[config.mk]
export PLATFORM = asap7
export DESIGN_NAME = serial_sub_ctrl_flat
export DESIGN_NICKNAME = d
export VERILOG_FILES = /design/src/rtl/serial_sub_pkg.sv /design/src/rtl/serial_sub_ctrl_if.sv /design/src/rtl/sub_bit_cell.sv /design/src/rtl/serial_sub_ctrl.sv /design/src/flat_wrapper.sv
export SDC_FILE = /design/constraint.sdc
export NUM_CORES = 1
export LEC_CHECK = 0
export BUFFER_PORTS_ARGS = -buffer_cell BUFx2_ASAP7_75t_R
export CAP_MARGIN = 20
export CORE_UTILIZATION = 35
export CORNER = WC
export CTS_BUF_LIST = BUFx4_ASAP7_75t_R
export DETAILED_ROUTE_END_ITERATION = 6
export PLACE_DENSITY_LB_ADDON = 0.3
export SLEW_MARGIN = 10
export SYNTH_ARGS = -nofsm -noshare
export SYNTH_HDL_FRONTEND = slang
export SYNTH_SLANG_ARGS = --single-unit
[constraint.sdc]
# times in ps, capacitances in fF
create_clock -name clk -period 870 [get_ports clk]
set_input_delay 130.5 -clock clk [delete_from_list [all_inputs] [get_ports clk]]
set_output_delay 130.5 -clock clk [all_outputs]
set_load 5 [all_outputs]
[src/rtl/serial_sub_pkg.sv]
// Shared types and helpers for the bit-serial subtract sequencer.
package serial_sub_pkg;

  // Sequencer states, fixed 2-bit encoding.
  typedef enum logic [1:0] {
    IDLE = 2'b00,
    RUN  = 2'b01,
    DONE = 2'b10
  } state_t;

  // Bit counter width: one spare bit so the terminal count WIDTH-1 never wraps.
  function automatic int cnt_width(input int width);
    return $clog2(width) + 1;
  endfunction

endpackage

[src/rtl/serial_sub_ctrl_if.sv]
// Requester <-> subtract sequencer handshake and operand/result bus.
interface serial_sub_ctrl_if #(
  parameter int WIDTH = 8
);
  logic             start;
  logic [WIDTH-1:0] a;
  logic [WIDTH-1:0] b;
  logic             ready;
  logic             busy;
  logic             done;
  logic [WIDTH-1:0] diff;
  logic             borrow_out;

  // Requester side: issues operands, observes status and result.
  modport master (
    output start, a, b,
    input  ready, busy, done, diff, borrow_out
  );

  // Sequencer side.
  modport slave (
    input  start, a, b,
    output ready, busy, done, diff, borrow_out
  );
endinterface

[src/rtl/sub_bit_cell.sv]
// One-bit full subtractor built from two half-subtractor stages.
module sub_bit_cell (
  input  logic ai,
  input  logic bi,
  input  logic bin,
  output logic d,
  output logic bout
);
  logic hs1_diff;
  logic hs1_borrow;
  logic hs2_borrow;

  // First stage subtracts bi from ai, second subtracts the incoming borrow.
  assign hs1_diff   = ai ^ bi;
  assign hs1_borrow = ~ai & bi;
  assign d          = hs1_diff ^ bin;
  assign hs2_borrow = ~hs1_diff & bin;
  assign bout       = hs1_borrow | hs2_borrow;
endmodule

[src/rtl/serial_sub_ctrl.sv]
// Bit-serial a - b sequencer: latches operands, walks them LSB first through
// a single subtract cell, then presents the result for one DONE cycle.
module serial_sub_ctrl
  import serial_sub_pkg::*;
#(
  parameter int WIDTH = 8
) (
  input  logic            clk,
  input  logic            rst,
  serial_sub_ctrl_if.slave bus
);
  localparam int CW = cnt_width(WIDTH);

  state_t           state_q, state_d;
  logic [CW-1:0]    cnt_q, cnt_d;
  logic [WIDTH-1:0] a_sh_q, a_sh_d;
  logic [WIDTH-1:0] b_sh_q, b_sh_d;
  logic [WIDTH-1:0] res_q, res_d;
  logic [WIDTH-1:0] diff_q, diff_d;
  logic             brw_q, brw_d;
  logic             borrow_out_q, borrow_out_d;
  logic             ready_q, ready_d;
  logic             busy_q, busy_d;
  logic             done_q, done_d;
  logic             cell_d;
  logic             cell_bout;

  sub_bit_cell u_cell (
    .ai   (a_sh_q[0]),
    .bi   (b_sh_q[0]),
    .bin  (brw_q),
    .d    (cell_d),
    .bout (cell_bout)
  );

  // Next-state, datapath shifting and registered-output decode.
  always_comb begin
    state_d      = state_q;
    cnt_d        = cnt_q;
    a_sh_d       = a_sh_q;
    b_sh_d       = b_sh_q;
    res_d        = res_q;
    diff_d       = diff_q;
    brw_d        = brw_q;
    borrow_out_d = borrow_out_q;
    case (state_q)
      IDLE: begin
        if (bus.start) begin
          a_sh_d  = bus.a;
          b_sh_d  = bus.b;
          brw_d   = 1'b0;
          cnt_d   = '0;
          state_d = RUN;
        end
      end
      RUN: begin
        // Difference bits enter at the MSB end, so after WIDTH shifts
        // bit 0 of the result sits at bit 0.
        a_sh_d            = a_sh_q >> 1;
        b_sh_d            = b_sh_q >> 1;
        res_d             = res_q >> 1;
        res_d[WIDTH-1]    = cell_d;
        brw_d             = cell_bout;
        cnt_d             = cnt_q + CW'(1);
        if (cnt_q == CW'(WIDTH - 1)) begin
          state_d      = DONE;
          diff_d       = res_d;
          borrow_out_d = cell_bout;
        end
      end
      DONE:    state_d = IDLE;
      default: state_d = IDLE;
    endcase
    ready_d = (state_d == IDLE);
    busy_d  = (state_d == RUN);
    done_d  = (state_d == DONE);
  end

  // State and datapath registers; reset abandons any operation in flight.
  always_ff @(posedge clk or posedge rst) begin
    if (rst) begin
      state_q      <= IDLE;
      cnt_q        <= '0;
      a_sh_q       <= '0;
      b_sh_q       <= '0;
      res_q        <= '0;
      diff_q       <= '0;
      brw_q        <= 1'b0;
      borrow_out_q <= 1'b0;
      ready_q      <= 1'b1;
      busy_q       <= 1'b0;
      done_q       <= 1'b0;
    end else begin
      state_q      <= state_d;
      cnt_q        <= cnt_d;
      a_sh_q       <= a_sh_d;
      b_sh_q       <= b_sh_d;
      res_q        <= res_d;
      diff_q       <= diff_d;
      brw_q        <= brw_d;
      borrow_out_q <= borrow_out_d;
      ready_q      <= ready_d;
      busy_q       <= busy_d;
      done_q       <= done_d;
    end
  end

  assign bus.ready      = ready_q;
  assign bus.busy       = busy_q;
  assign bus.done       = done_q;
  assign bus.diff       = diff_q;
  assign bus.borrow_out = borrow_out_q;
endmodule

[src/flat_wrapper.sv]
// flat-port wrapper written by rule: the top's interface ports become plain ports
module serial_sub_ctrl_flat import serial_sub_pkg::*;
#(
  parameter int WIDTH = 8
)
  (clk, rst, bus_start, bus_a, bus_b, bus_ready, bus_busy, bus_done, bus_diff, bus_borrow_out);
  serial_sub_ctrl_if #(.WIDTH(WIDTH)) bus_i ();
  input  logic clk;
  input  logic rst;
  input wire logic [$bits(bus_i.start)-1:0] bus_start;
  input wire logic [$bits(bus_i.a)-1:0] bus_a;
  input wire logic [$bits(bus_i.b)-1:0] bus_b;
  output wire logic [$bits(bus_i.ready)-1:0] bus_ready;
  output wire logic [$bits(bus_i.busy)-1:0] bus_busy;
  output wire logic [$bits(bus_i.done)-1:0] bus_done;
  output wire logic [$bits(bus_i.diff)-1:0] bus_diff;
  output wire logic [$bits(bus_i.borrow_out)-1:0] bus_borrow_out;
  assign bus_i.start = bus_start;
  assign bus_i.a = bus_a;
  assign bus_i.b = bus_b;
  assign bus_ready = bus_i.ready;
  assign bus_busy = bus_i.busy;
  assign bus_done = bus_i.done;
  assign bus_diff = bus_i.diff;
  assign bus_borrow_out = bus_i.borrow_out;
  serial_sub_ctrl #(.WIDTH(WIDTH)) u_core (.clk(clk), .rst(rst), .bus(bus_i));
endmodule
After elaboration in Yosys (flattened, before gate mapping)

Cells that the tools add are included.

Add/subtract/negate cells: 1
Eq/ne operators: 5
Multiplexer cells: 11
Bitwise operators: 7
Reductions and logical operators: 5

Operators with widths:

| cell                                          | number |
|---|---|
| one-hot mux 8 bit (2 select lines)            | 2 |
| 2-to-1 mux 8 bit                              | 2 |
| one-hot mux 4 bit (2 select lines)            | 1 |
| adder 4 x 1 -> 4 bit, second input constant   | 1 |
| == test 2 x 1 -> 1 bit, second input constant | 2 |
| == test 4 x 3 -> 1 bit, second input constant | 1 |
| zero test 2 bit                               | 2 |
| 2-to-1 mux 2 bit                              | 2 |
| 2-to-1 mux 4 bit                              | 1 |
| one-hot mux 2 bit (2 select lines)            | 1 |
| AND reduction 2 bit                           | 2 |
| AND 1 bit                                     | 2 |
| == test 2 bit, second input constant          | 1 |
| != test 2 bit, second input constant          | 1 |
| inverter 1 bit                                | 2 |
| one-hot mux 1 bit (2 select lines)            | 1 |
| nonzero test 2 bit                            | 1 |
| XOR 1 bit                                     | 2 |
| 2-to-1 mux 1 bit                              | 1 |
| OR 1 bit                                      | 1 |

Flip-flop bits (word level): 43
Word-level logic and storage cells: 40

Depth between registers and ports, before layout

Gate-level depths: netlist of run 1.

Word-level depth: 5
Mapped depth: 7
Gate-level depth less buffers: 5

Hierarchy

A second synthesis of run 1 with hierarchy kept.

Cell total of the unflattened synthesis: 190
Area total of the unflattened synthesis: 28.139 um^2

Modules (own cells, without submodules):

| module          | times used | cells each | area each (um^2) |
|---|---|---|---|
| serial_sub_ctrl | 1          | 187        | 27.789 |
| sub_bit_cell    | 1          | 3          | 0.350 |

Worst setup path after synthesis of run 1

OpenSTA, ideal clock, no wires.

Path type: flip-flop to flip-flop
Start: reg u_core.cnt_q[0]
End: reg u_core.diff_q[7], in the netlist u_core.bus.diff[7]
Data arrival time: 341.6 ps
Required time: 835.4 ps
Slack: 493.7 ps
Stages on the path, launching flop included: 7
Buffers on the path: 2
Clock period less this slack: 376.3 ps
Cells stage by stage: DFFASRHQNx1 -> OR3x1 -> OR4x1 -> BUFx6f -> INVx5 -> BUFx12f -> OA21x2

Longest elaborated chain between the ends: 2

RTL lines:

| element                       | line                  | source |
|---|---|---|
| start, declared               | serial_sub_ctrl.sv:15 | `logic [CW-1:0] cnt_q, cnt_d;` |
| start signal, assigned        | serial_sub_ctrl.sv:95 | `cnt_q <= cnt_d;` |
| == test 4 x 3 -> 1 bit        | serial_sub_ctrl.sv:65 | `if (cnt_q == CW'(WIDTH - 1)) begin` |
| AND reduction 2 bit (no line) | --                    |  |
| end signal, assigned          | serial_sub_ctrl.sv:99 | `diff_q <= diff_d;` |
| end, declared                 | serial_sub_ctrl.sv:19 | `logic [WIDTH-1:0] diff_q, diff_d;` |

Every way passes these cells.
A chain may end at the register's enable or synchronous reset.

Worst setup path after layout of run 1

Start: reg u_core.state_q[0]
End: reg u_core.cnt_q[1]

Longest elaborated chain between the ends: 3
Elaborated cells on any way between the ends: 6

RTL lines:

| element                                                              | line                  | source |
|---|---|---|
| start, declared                                                      | serial_sub_ctrl.sv:14 | `state_t state_q, state_d;` |
| start signal, assigned                                               | serial_sub_ctrl.sv:94 | `state_q <= state_d;` |
| == test 2 x 1 -> 1 bit / zero test 2 bit (equally long branches)     | serial_sub_ctrl.sv:46 | `case (state_q)` |
| nonzero test 2 bit (no line) / != test 2 bit (equally long branches) | --                    |  |
| AND reduction 2 bit (no line)                                        | --                    |  |

Several ways; a longest one is shown, not always the timed one.

==> impl_metrics.ini, run 1 <==
[status]
status = complete, no violations

[timing]
worstMarginPinSlew_ps = 218
slew_violations = 0
holdWs_ps = 63.7
hold_viol_final = 0
grt_setup_unrepaired = false
skew_ps = 5.16
setup_viol = 0
fin_crit_ps = 581
relSlewSlack_pct = 32.0
final.setup.tns_ps = 0
finalCritPeriodShare_pct = 66.8
fmax_mhz = 1720

[finish]
layout_common_cells = DFFASRHQNx1 (40), TIEHIx1 (40), BUFx2 (32), INVx1 (31), AOI21x1 (28)
multiInputGateArea_um2 = 10.1
area_delta_synth_final_pct = 19.0
drive_gt1_share_pct = 29.5
final_nets = 270
final_area_um2 = 33.6
seq_area_um2 = 15.2
num-fill-cells = 438
antenna_cells = 0

[worst_setup_path]
path_cells = INVx5 -> OA21x2 -> INVx1 -> BUFx2 -> AO21x1 -> OA21x2
r2r-start = u_core.state_q[0]
cp_common_cell = OA21x2
endpoint_kind = flop
arrival_ps = 633
critPathMaxStageDelay_ps = 181
cp_data_required_time_ps = 922
critPathKind = flop to flop
ff2ff_setup_slack_ps = 289
reg2reg_depth = 6
crit_fanout = 18
crit_buf_inv = 3
cp_slowest_cell = DFFASRHQNx1
worstSetupStartpointType = flop
regToRegEndpoint = u_core.cnt_q[1]
cp_top_family = buffers and inverters

[die]
placementRows = 32
coreArea_um2 = 77.0
pin_count = 31
die_h_um = 11.0
die-area_um2 = 121
die_w_um = 11.0
start_util_pct = 36.7

[pwr]
p_leak_nw = 262
power.share.clock_pct = 10.7
switching_share_pct = 39.0
comb_power_share_pct = 48.3
power_switching_mw = 0.0874
p_per_area_nw_per_um2 = 6670
ir_drop_v = 0.00146
internal_power_mw = 0.136
pwr-share-seq_pct = 41.0

[yosys]
synth.yosys.seq_area_share_pct = 53.7
synth_area_per_cell_um2 = 0.154
synth.largest_area_cell = DFFASRHQNx1
async_reset_ff_share_pct = 100
synthSimpleGateAreaFrac_pct = 12.1
netlist_area_um2 = 28.2
ys_seq_elements = 40
synth_ff_type = DFFASRHQNx1
synth_comb_area_leader = compound AO/OA/AOI/OAI gates
yosys.area_share.adder_pct = 0.723
synthCells = 183
synthTopCellsByArea = DFFASRHQNx1 (54%), AOI21x1 (12%), OA211x2 (5.8%)
yosys_warnings = 1
synthDistinctLibCells = 23
synth_xor_area_share_pct = 0
yosysTopAreaCellShare_pct = 53.7
synth-compound-area-share_pct = 23.0

[placed_design]
portBuffers = 30
gp_congestion = 0.535
dp_hpwl_um = 335
placed_area_um2 = 32.8

[flow_run]
drv_cap = 0

[grt]
grt_pass1_wl_um = 808
grt_start_max_net_pins = 29
grt_pass1_vias = 1793
gr-total-overflow = 0
grtUsageTotal_pct = 5.15

[route]
wl_m3_um = 223
drt-total-wl_um = 466
ant_nets = 0
dr.pass1.iters = 3
viasPerCell = 5.77
route.detailed.drc = 0
wl_per_cell_um = 1.48
drt-m2-wl_um = 184
num_vias = 1818
drt_iter0_drc = 57
wl_m4_um = 32

[worst_hold_path]
hold_class = input port to asynchronous set/reset pin

[clock_tree]
cts_max_path_buffers = 2
path_clk_slew_ps = 36
cts_setup_buffers = 0
cts_root_buffer = BUFx4
cts.sinks = 40
cts_made_buffers = 5
cts_tree = done
cts_hold_buf = 0
htree_num_levels = 2
cts_resized = 0
insertion_delay_ps = 81
## logic make-up after synthesis
family | Yosys count
fa+ha+maj | 1
flops | 40
compound gates | 57
other cells | 1
simple gates | 39
buf+inv | 45
## worst max path at each step
stage | cells after the start | to | startpoint
after global routing | 6 | u_core.cnt_q[1] | u_core.state_q[0]
after CTS | 6 | u_core.cnt_q[1] | u_core.state_q[0]
final | 6 | u_core.cnt_q[1] | u_core.state_q[0]
after floorplan | 1 | u_core.bus.ready | rst
after global placement | 6 | u_core.cnt_q[2] | u_core.state_q[0]
after detailed placement | 6 | u_core.cnt_q[2] | u_core.state_q[0]
## worst reg2reg max path, stage delays in order, from the launching register on
cell and delay, ps:
DFFASRHQNx1 181, INVx5 46, OA21x2 75, INVx1 96
BUFx2 87, AO21x1 37, OA21x2 30
## state kept, by name, summed over array words and instances (netlist names)
register,cells
u_core.cnt_q,4
u_core.b_sh_q,8
u_core.a_sh_q,8
u_core.brw_q,1
u_core.state_q,1
u_core.bus.done,1
u_core.res_q,7
u_core.bus.borrow_out,1
u_core.bus.diff,8
u_core.bus.ready,1
## synthesized netlist by cell type, drive strengths merged, types with 5 or more instances
library cell  instances
OR3                  16
INV                  34
OA211                14
AND3                  7
AOI21                28
OA21                  5
DFFASRHQN            40
BUF                  11
AO21                  5
AND2                 10
## layout make-up
| cell class | instances | share of cell area (%) |
|---|---|---|
| tie | 40 | 5.21 |
| timing repair buffer | 32 | 6.94 |
| inverter | 34 | 4.82 |
| tap | 64 | 5.56 |
| sequential | 40 | 45.1 |
| multi-input combinational | 97 | 30.1 |
| clock inverter | 2 | 0.391 |
| clock buffer | 6 | 1.82 |
## metrics by stage
| step | std cells | util, % | setup slack (ps) | power [mW] |
|---|---|---|---|---|
| after floorplan | 222 | - | 492 | 0.192 |
| final | 315 | 43.6 | 289 | 0.224 |
| after detailed placement | 307 | 42.7 | 295 | 0.202 |
| after global placement | 307 | 42.7 | 302 | 0.201 |
| after global routing | 315 | 43.6 | 267 | 0.234 |
| after CTS | 315 | 43.6 | 291 | 0.226 |
## routing by layer
metal	vias up	part of all wire, %	GRT usage, %
M4	26	6.9	1.98
M7	-	0	0
M1	693	-	-
M6	0	0	0
M2	1024	39	11.2
M3	75	48	9.69
M5	0	5.4	2.54
## power by group through the flow
stage	sequential [mW]	combinational, mW	clock (mW)
detailed placement	0.0932	0.109	0
floorplan	0.0882	0.104	0
finish	0.0918	0.108	0.0240
global route	0.0937	0.114	0.0260
CTS	0.0920	0.109	0.0247
global placement	0.0931	0.108	0
Note: power is estimated with default switching activity, not from simulation.
==> inputs of run 2 (changes only) <==
==> constraint.sdc (replaced) <==
# times in ps, capacitances in fF
create_clock -name clk -period 610 [get_ports clk]
set_input_delay 91.5 -clock clk [delete_from_list [all_inputs] [get_ports clk]]
set_output_delay 91.5 -clock clk [all_outputs]
set_load 5 [all_outputs]
==> run 2 against run 1 <==
Combinational power increased by 48%; first-iteration DRC count is 8.8% lower; register-to-register slack lost 120 ps; core utilization up 0.21 points; worst hold slack worse by 27 ps; clock skew is 0.082 ps higher; largest cell class unchanged; critical path depth decreased by 2; critical endpoint is now bus_done; critical path type is now flop to primary output; cell count is 0.95% higher.
==> impl_metrics.ini, run 2 (synthesis gave the netlist of run 1 again) <==
[clock_tree]
cts_resized = 0
cts.sinks = 40
cts_hold_buf = 0
insertion_delay_ps = 80
cts_root_buffer = BUFx4
cts_setup_buffers = 0
cts_tree = done
cts_made_buffers = 5
htree_num_levels = 2
path_clk_slew_ps = 36
cts_max_path_buffers = 2

[worst_setup_path]
endpoint_kind = primary output
critPathMaxStageDelay_ps = 96
path_cells = BUFx2 -> INVx1 -> BUFx2 -> BUFx2
arrival_ps = 378
cp_top_family = buffers and inverters
crit_buf_inv = 4
worstSetupStartpointType = flop
cp_common_cell = BUFx2
cp_slowest_cell = DFFASRHQNx1
critPathKind = flop to primary output
crit_fanout = 15
cp_data_required_time_ps = 519

[grt]
gr-total-overflow = 0
grtUsageTotal_pct = 5.21
grt_start_max_net_pins = 26
grt_pass1_vias = 1746
grt_pass1_wl_um = 826

[timing]
grt_setup_unrepaired = false
finalCritPeriodShare_pct = 77.0
worstMarginPinSlew_ps = 175
hold_viol_final = 0
fin_crit_ps = 470
final.setup.tns_ps = 0
relSlewSlack_pct = 45.3
setup_viol = 0
slew_violations = 0
fmax_mhz = 2130
skew_ps = 5.24

[route]
viasPerCell = 5.67
route.detailed.drc = 0
wl_per_cell_um = 1.50
num_vias = 1803
dr.pass1.iters = 4
drt_iter0_drc = 52
ant_nets = 0
drt-total-wl_um = 477

[pwr]
power_switching_mw = 0.126
pwr-share-seq_pct = 39.9
internal_power_mw = 0.193
power.share.clock_pct = 10.1
p_per_area_nw_per_um2 = 9450
comb_power_share_pct = 50.1
p_leak_nw = 265
switching_share_pct = 39.4
ir_drop_v = 0.00198

[finish]
seq_area_um2 = 15.2
final_area_um2 = 33.8
drive_gt1_share_pct = 30.3
final_nets = 273
multiInputGateArea_um2 = 10.1
area_delta_synth_final_pct = 19.6
layout_common_cells = DFFASRHQNx1 (40), TIEHIx1 (40), BUFx2 (35), INVx1 (31), AOI21x1 (28)
antenna_cells = 0
num-fill-cells = 430

[placed_design]
placed_area_um2 = 33.1
gp_congestion = 0.522
portBuffers = 30
dp_hpwl_um = 339

[worst_hold_path]
hold_class = input port to flop

[die]
die-area_um2 = 121
die_h_um = 11.0
pin_count = 31
die_w_um = 11.0
placementRows = 32
coreArea_um2 = 77.0
start_util_pct = 36.7

[flow_run]
drv_cap = 0

[status]
status = complete, no violations
-- run 2: metrics by stage --
step / hold WS, ps / util (%) / power, mW / setup slack (ps) / std cells
3_3_place_gp: 82.2 / 43.0 / 0.288 / 174 / 310
3_5_place_dp: 82.6 / 43.0 / 0.290 / 169 / 310
5_1_grt: 34.0 / 43.8 / 0.333 / 124 / 318
2_1_floorplan: 79.2 / - / 0.274 / 234 / 222
6_report: 36.5 / 43.8 / 0.319 / 140 / 318
4_1_cts: 35.1 / 43.8 / 0.321 / 136 / 318
-- run 2: layout make-up --
class                           instances  share of cell area, %
Tap cell                               64                   5.53
Sequential cell                        40                   44.9
Timing Repair Buffer                   35                   7.56
Clock buffer                            5                   1.51
Multi-Input combinational cell         97                   30.0
Clock inverter                          3                  0.518
Inverter                               34                   4.79
Tie cell                               40                   5.18
-- run 2: path summary, 6_finish.rpt --
check / startpoint / to / slack, ps / cells after the start
max: u_core.bus.done / bus_done / 140 / 4
min: bus_b[7] / u_core.b_sh_q[7] / 36 / 2
max reg2reg: u_core.state_q[0] / u_core.b_sh_q[0] / 165 / 5
min reg2reg: u_core.b_sh_q[4] / u_core.b_sh_q[4] / 81 / 1
max in group asynchronous: rst / u_core.b_sh_q[4] / 417 / 3
min in group asynchronous: rst / u_core.bus.diff[3] / 48 / 2
-- run 2: layer usage --
layer	GRT usage [%]	part of all wire, %	routed length [um]	up-vias
M2	11.6	40	193	1009
M6	0	0	0	0
M5	2.23	4.8	23	0
M1	-	-	-	699
M7	0	0	0	-
M4	1.85	5.9	28	24
M3	9.92	49	232	71
-- run 2: power by group through the flow --
stage	Combinational [mW]	Clock [mW]	Sequential (mW)
after floorplan	0.148	0	0.126
after global placement	0.159	0	0.129
after detailed placement	0.161	0	0.129
after CTS	0.161	0.0329	0.128
after global routing	0.169	0.0343	0.130
final	0.160	0.0321	0.127
-- run 2: worst register-to-register path: cells and delay by family (launching register included) --
family / cells / stage delay [ps]
AO/OA/AOI/OAI: 2 / 101
buffers and inverters: 3 / 199
flip-flops: 1 / 117
==> inputs of run 3 (changes only) <==
==> constraint.sdc (replaced) <==
# times in ps, capacitances in fF
create_clock -name clk -period 460 [get_ports clk]
set_input_delay 69 -clock clk [delete_from_list [all_inputs] [get_ports clk]]
set_output_delay 69 -clock clk [all_outputs]
set_load 5 [all_outputs]
==> run 3 against run 2 <==
Clock skew increased by 0.55 ps; via count increased by 2.8%; first-iteration DRC count increased by 25%; worst setup slack got worse by 100 ps; sequential share of layout area decreased by 0.25 points; wire length decreased by 1.7%; highest routed layer unchanged; worst hold slack got worse by 24 ps; critical path depth decreased by 1; critical endpoint unchanged; clock-buffer cell count unchanged; non-clock buffer count increased by 1.
==> impl_metrics.ini, run 3 (synthesis gave the netlist of run 1 again) <==
[status]
status = complete, no violations

[die]
placementRows = 32
die_h_um = 11.0
pin_count = 31
coreArea_um2 = 77.0
die-area_um2 = 121
die_w_um = 11.0
start_util_pct = 36.7

[worst_setup_path]
r2r-start = u_core.state_q[0]
critPathMaxStageDelay_ps = 119
crit_fanout = 9
arrival_ps = 352
regToRegEndpoint = u_core.bus.diff[7]
critPathKind = flop to primary output
crit_buf_inv = 3
ff2ff_setup_slack_ps = 41
endpoint_kind = primary output
reg2reg_depth = 4
cp_common_cell = BUFx2
worstSetupStartpointType = flop
cp_top_family = buffers and inverters
cp_slowest_cell = DFFASRHQNx1
path_cells = INVx2 -> BUFx2 -> BUFx2
cp_data_required_time_ps = 391

[clock_tree]
htree_num_levels = 2
cts_hold_buf = 0
path_clk_slew_ps = 37
cts_root_buffer = BUFx4
cts_tree = done
cts.sinks = 40
insertion_delay_ps = 80
cts_max_path_buffers = 2
cts_made_buffers = 5

[timing]
slew_violations = 0
final.setup.tns_ps = 0
setup_viol = 0
finalCritPeriodShare_pct = 91.4
skew_ps = 5.79
fin_crit_ps = 421
grt_setup_unrepaired = false
worstMarginPinSlew_ps = 178
fmax_mhz = 2380
relSlewSlack_pct = 44.3
hold_viol_final = 0

[route]
wl_per_cell_um = 1.47
drt_iter0_drc = 65
dr.pass1.iters = 2
route.detailed.drc = 0
viasPerCell = 5.81
drt-total-wl_um = 469
ant_nets = 0
num_vias = 1854

[worst_hold_path]
min_to = u_core.b_sh_q[7]
hold_depth = 2
hold_class = input port to flop
worstHoldStart = bus_b[7]

[finish]
area_delta_synth_final_pct = 20.2
layout_common_cells = DFFASRHQNx1 (40), TIEHIx1 (40), BUFx2 (34), INVx1 (30), AOI21x1 (28)
antenna_cells = 0
num-fill-cells = 432
drive_gt1_share_pct = 31.0
final_nets = 274

[grt]
grt_pass1_vias = 1777
grt_start_max_net_pins = 24
grt_pass1_wl_um = 795
grtUsageTotal_pct = 5.06
gr-total-overflow = 0

[pwr]
p_leak_nw = 271
p_total_mw = 0.425
ir_drop_v = 0.00274
p_per_area_nw_per_um2 = 12500

[placed_design]
dp_hpwl_um = 341
portBuffers = 30
gp_congestion = 0.508

[flow_run]
drv_cap = 0
==> run 3: how the worst max path moves through the flow <==
stage	end	slack (ps)	cells after the start	startpoint
after global routing	bus_done	24	3	u_core.bus.done
after floorplan	u_core.bus.diff[7]	84	6	u_core.cnt_q[0]
after CTS	bus_done	15	3	u_core.bus.done
after global placement	u_core.bus.diff[7]	47	4	u_core.state_q[0]
after detailed placement	u_core.bus.diff[7]	41	4	u_core.state_q[0]
final	bus_done	39	3	u_core.bus.done
==> run 3: area by class of cell <==
type,count,area (um^2),area share [%]
inverters,34,1.63,4.81
clock buffers,5,0.510,1.50
tie cells,40,1.75,5.15
clock inverters,3,0.190,0.558
well taps,64,1.87,5.50
flip-flops and latches,40,15.2,44.7
multi-input cells,97,10.1,29.8
repair buffers,36,2.71,7.99
==> run 3: power by group <==
group | leakage [nW] | total [mW] | internal [mW] | switching, mW
sequential | 99.1 | 0.169 | 0.139 | 0.0306
combinational | 161 | 0.213 | 0.102 | 0.110
clock | 10.7 | 0.0429 | 0.0170 | 0.0259
==> run 3: timing repair <==
| item | 4_1_cts | 5_1_grt |
|---|---|---|
| setup endpoints to repair | 0 | 1 |
| setup buffers | 0 | 0 |
| gates resized for setup | 0 | 1 |
==> run 3: layer usage <==
| metal | vias to the layer above | routed length [um] | GRT usage [%] |
|---|---|---|---|
| M7 | - | 0 | 0 |
| M2 | 1047 | 190 | 11.2 |
| M4 | 25 | 31 | 1.85 |
| M6 | 0 | 0 | 0 |
| M5 | 0 | 26 | 2.33 |
| M1 | 701 | - | - |
| M3 | 81 | 220 | 9.59 |
==> run 3: through the flow <==
stage	hold slack, ps	area, um^2	instances	worst slack (ps)	util (%)
CTS	11.2	33.9	319	15.0	44.1
floorplan	78.4	29.9	222	83.7	-
global placement	81.7	33.2	311	47.4	43.2
detailed placement	83.0	33.2	311	41.4	43.2
finish	12.2	33.9	319	39.5	44.1
global route	9.68	33.9	319	24.2	44.1
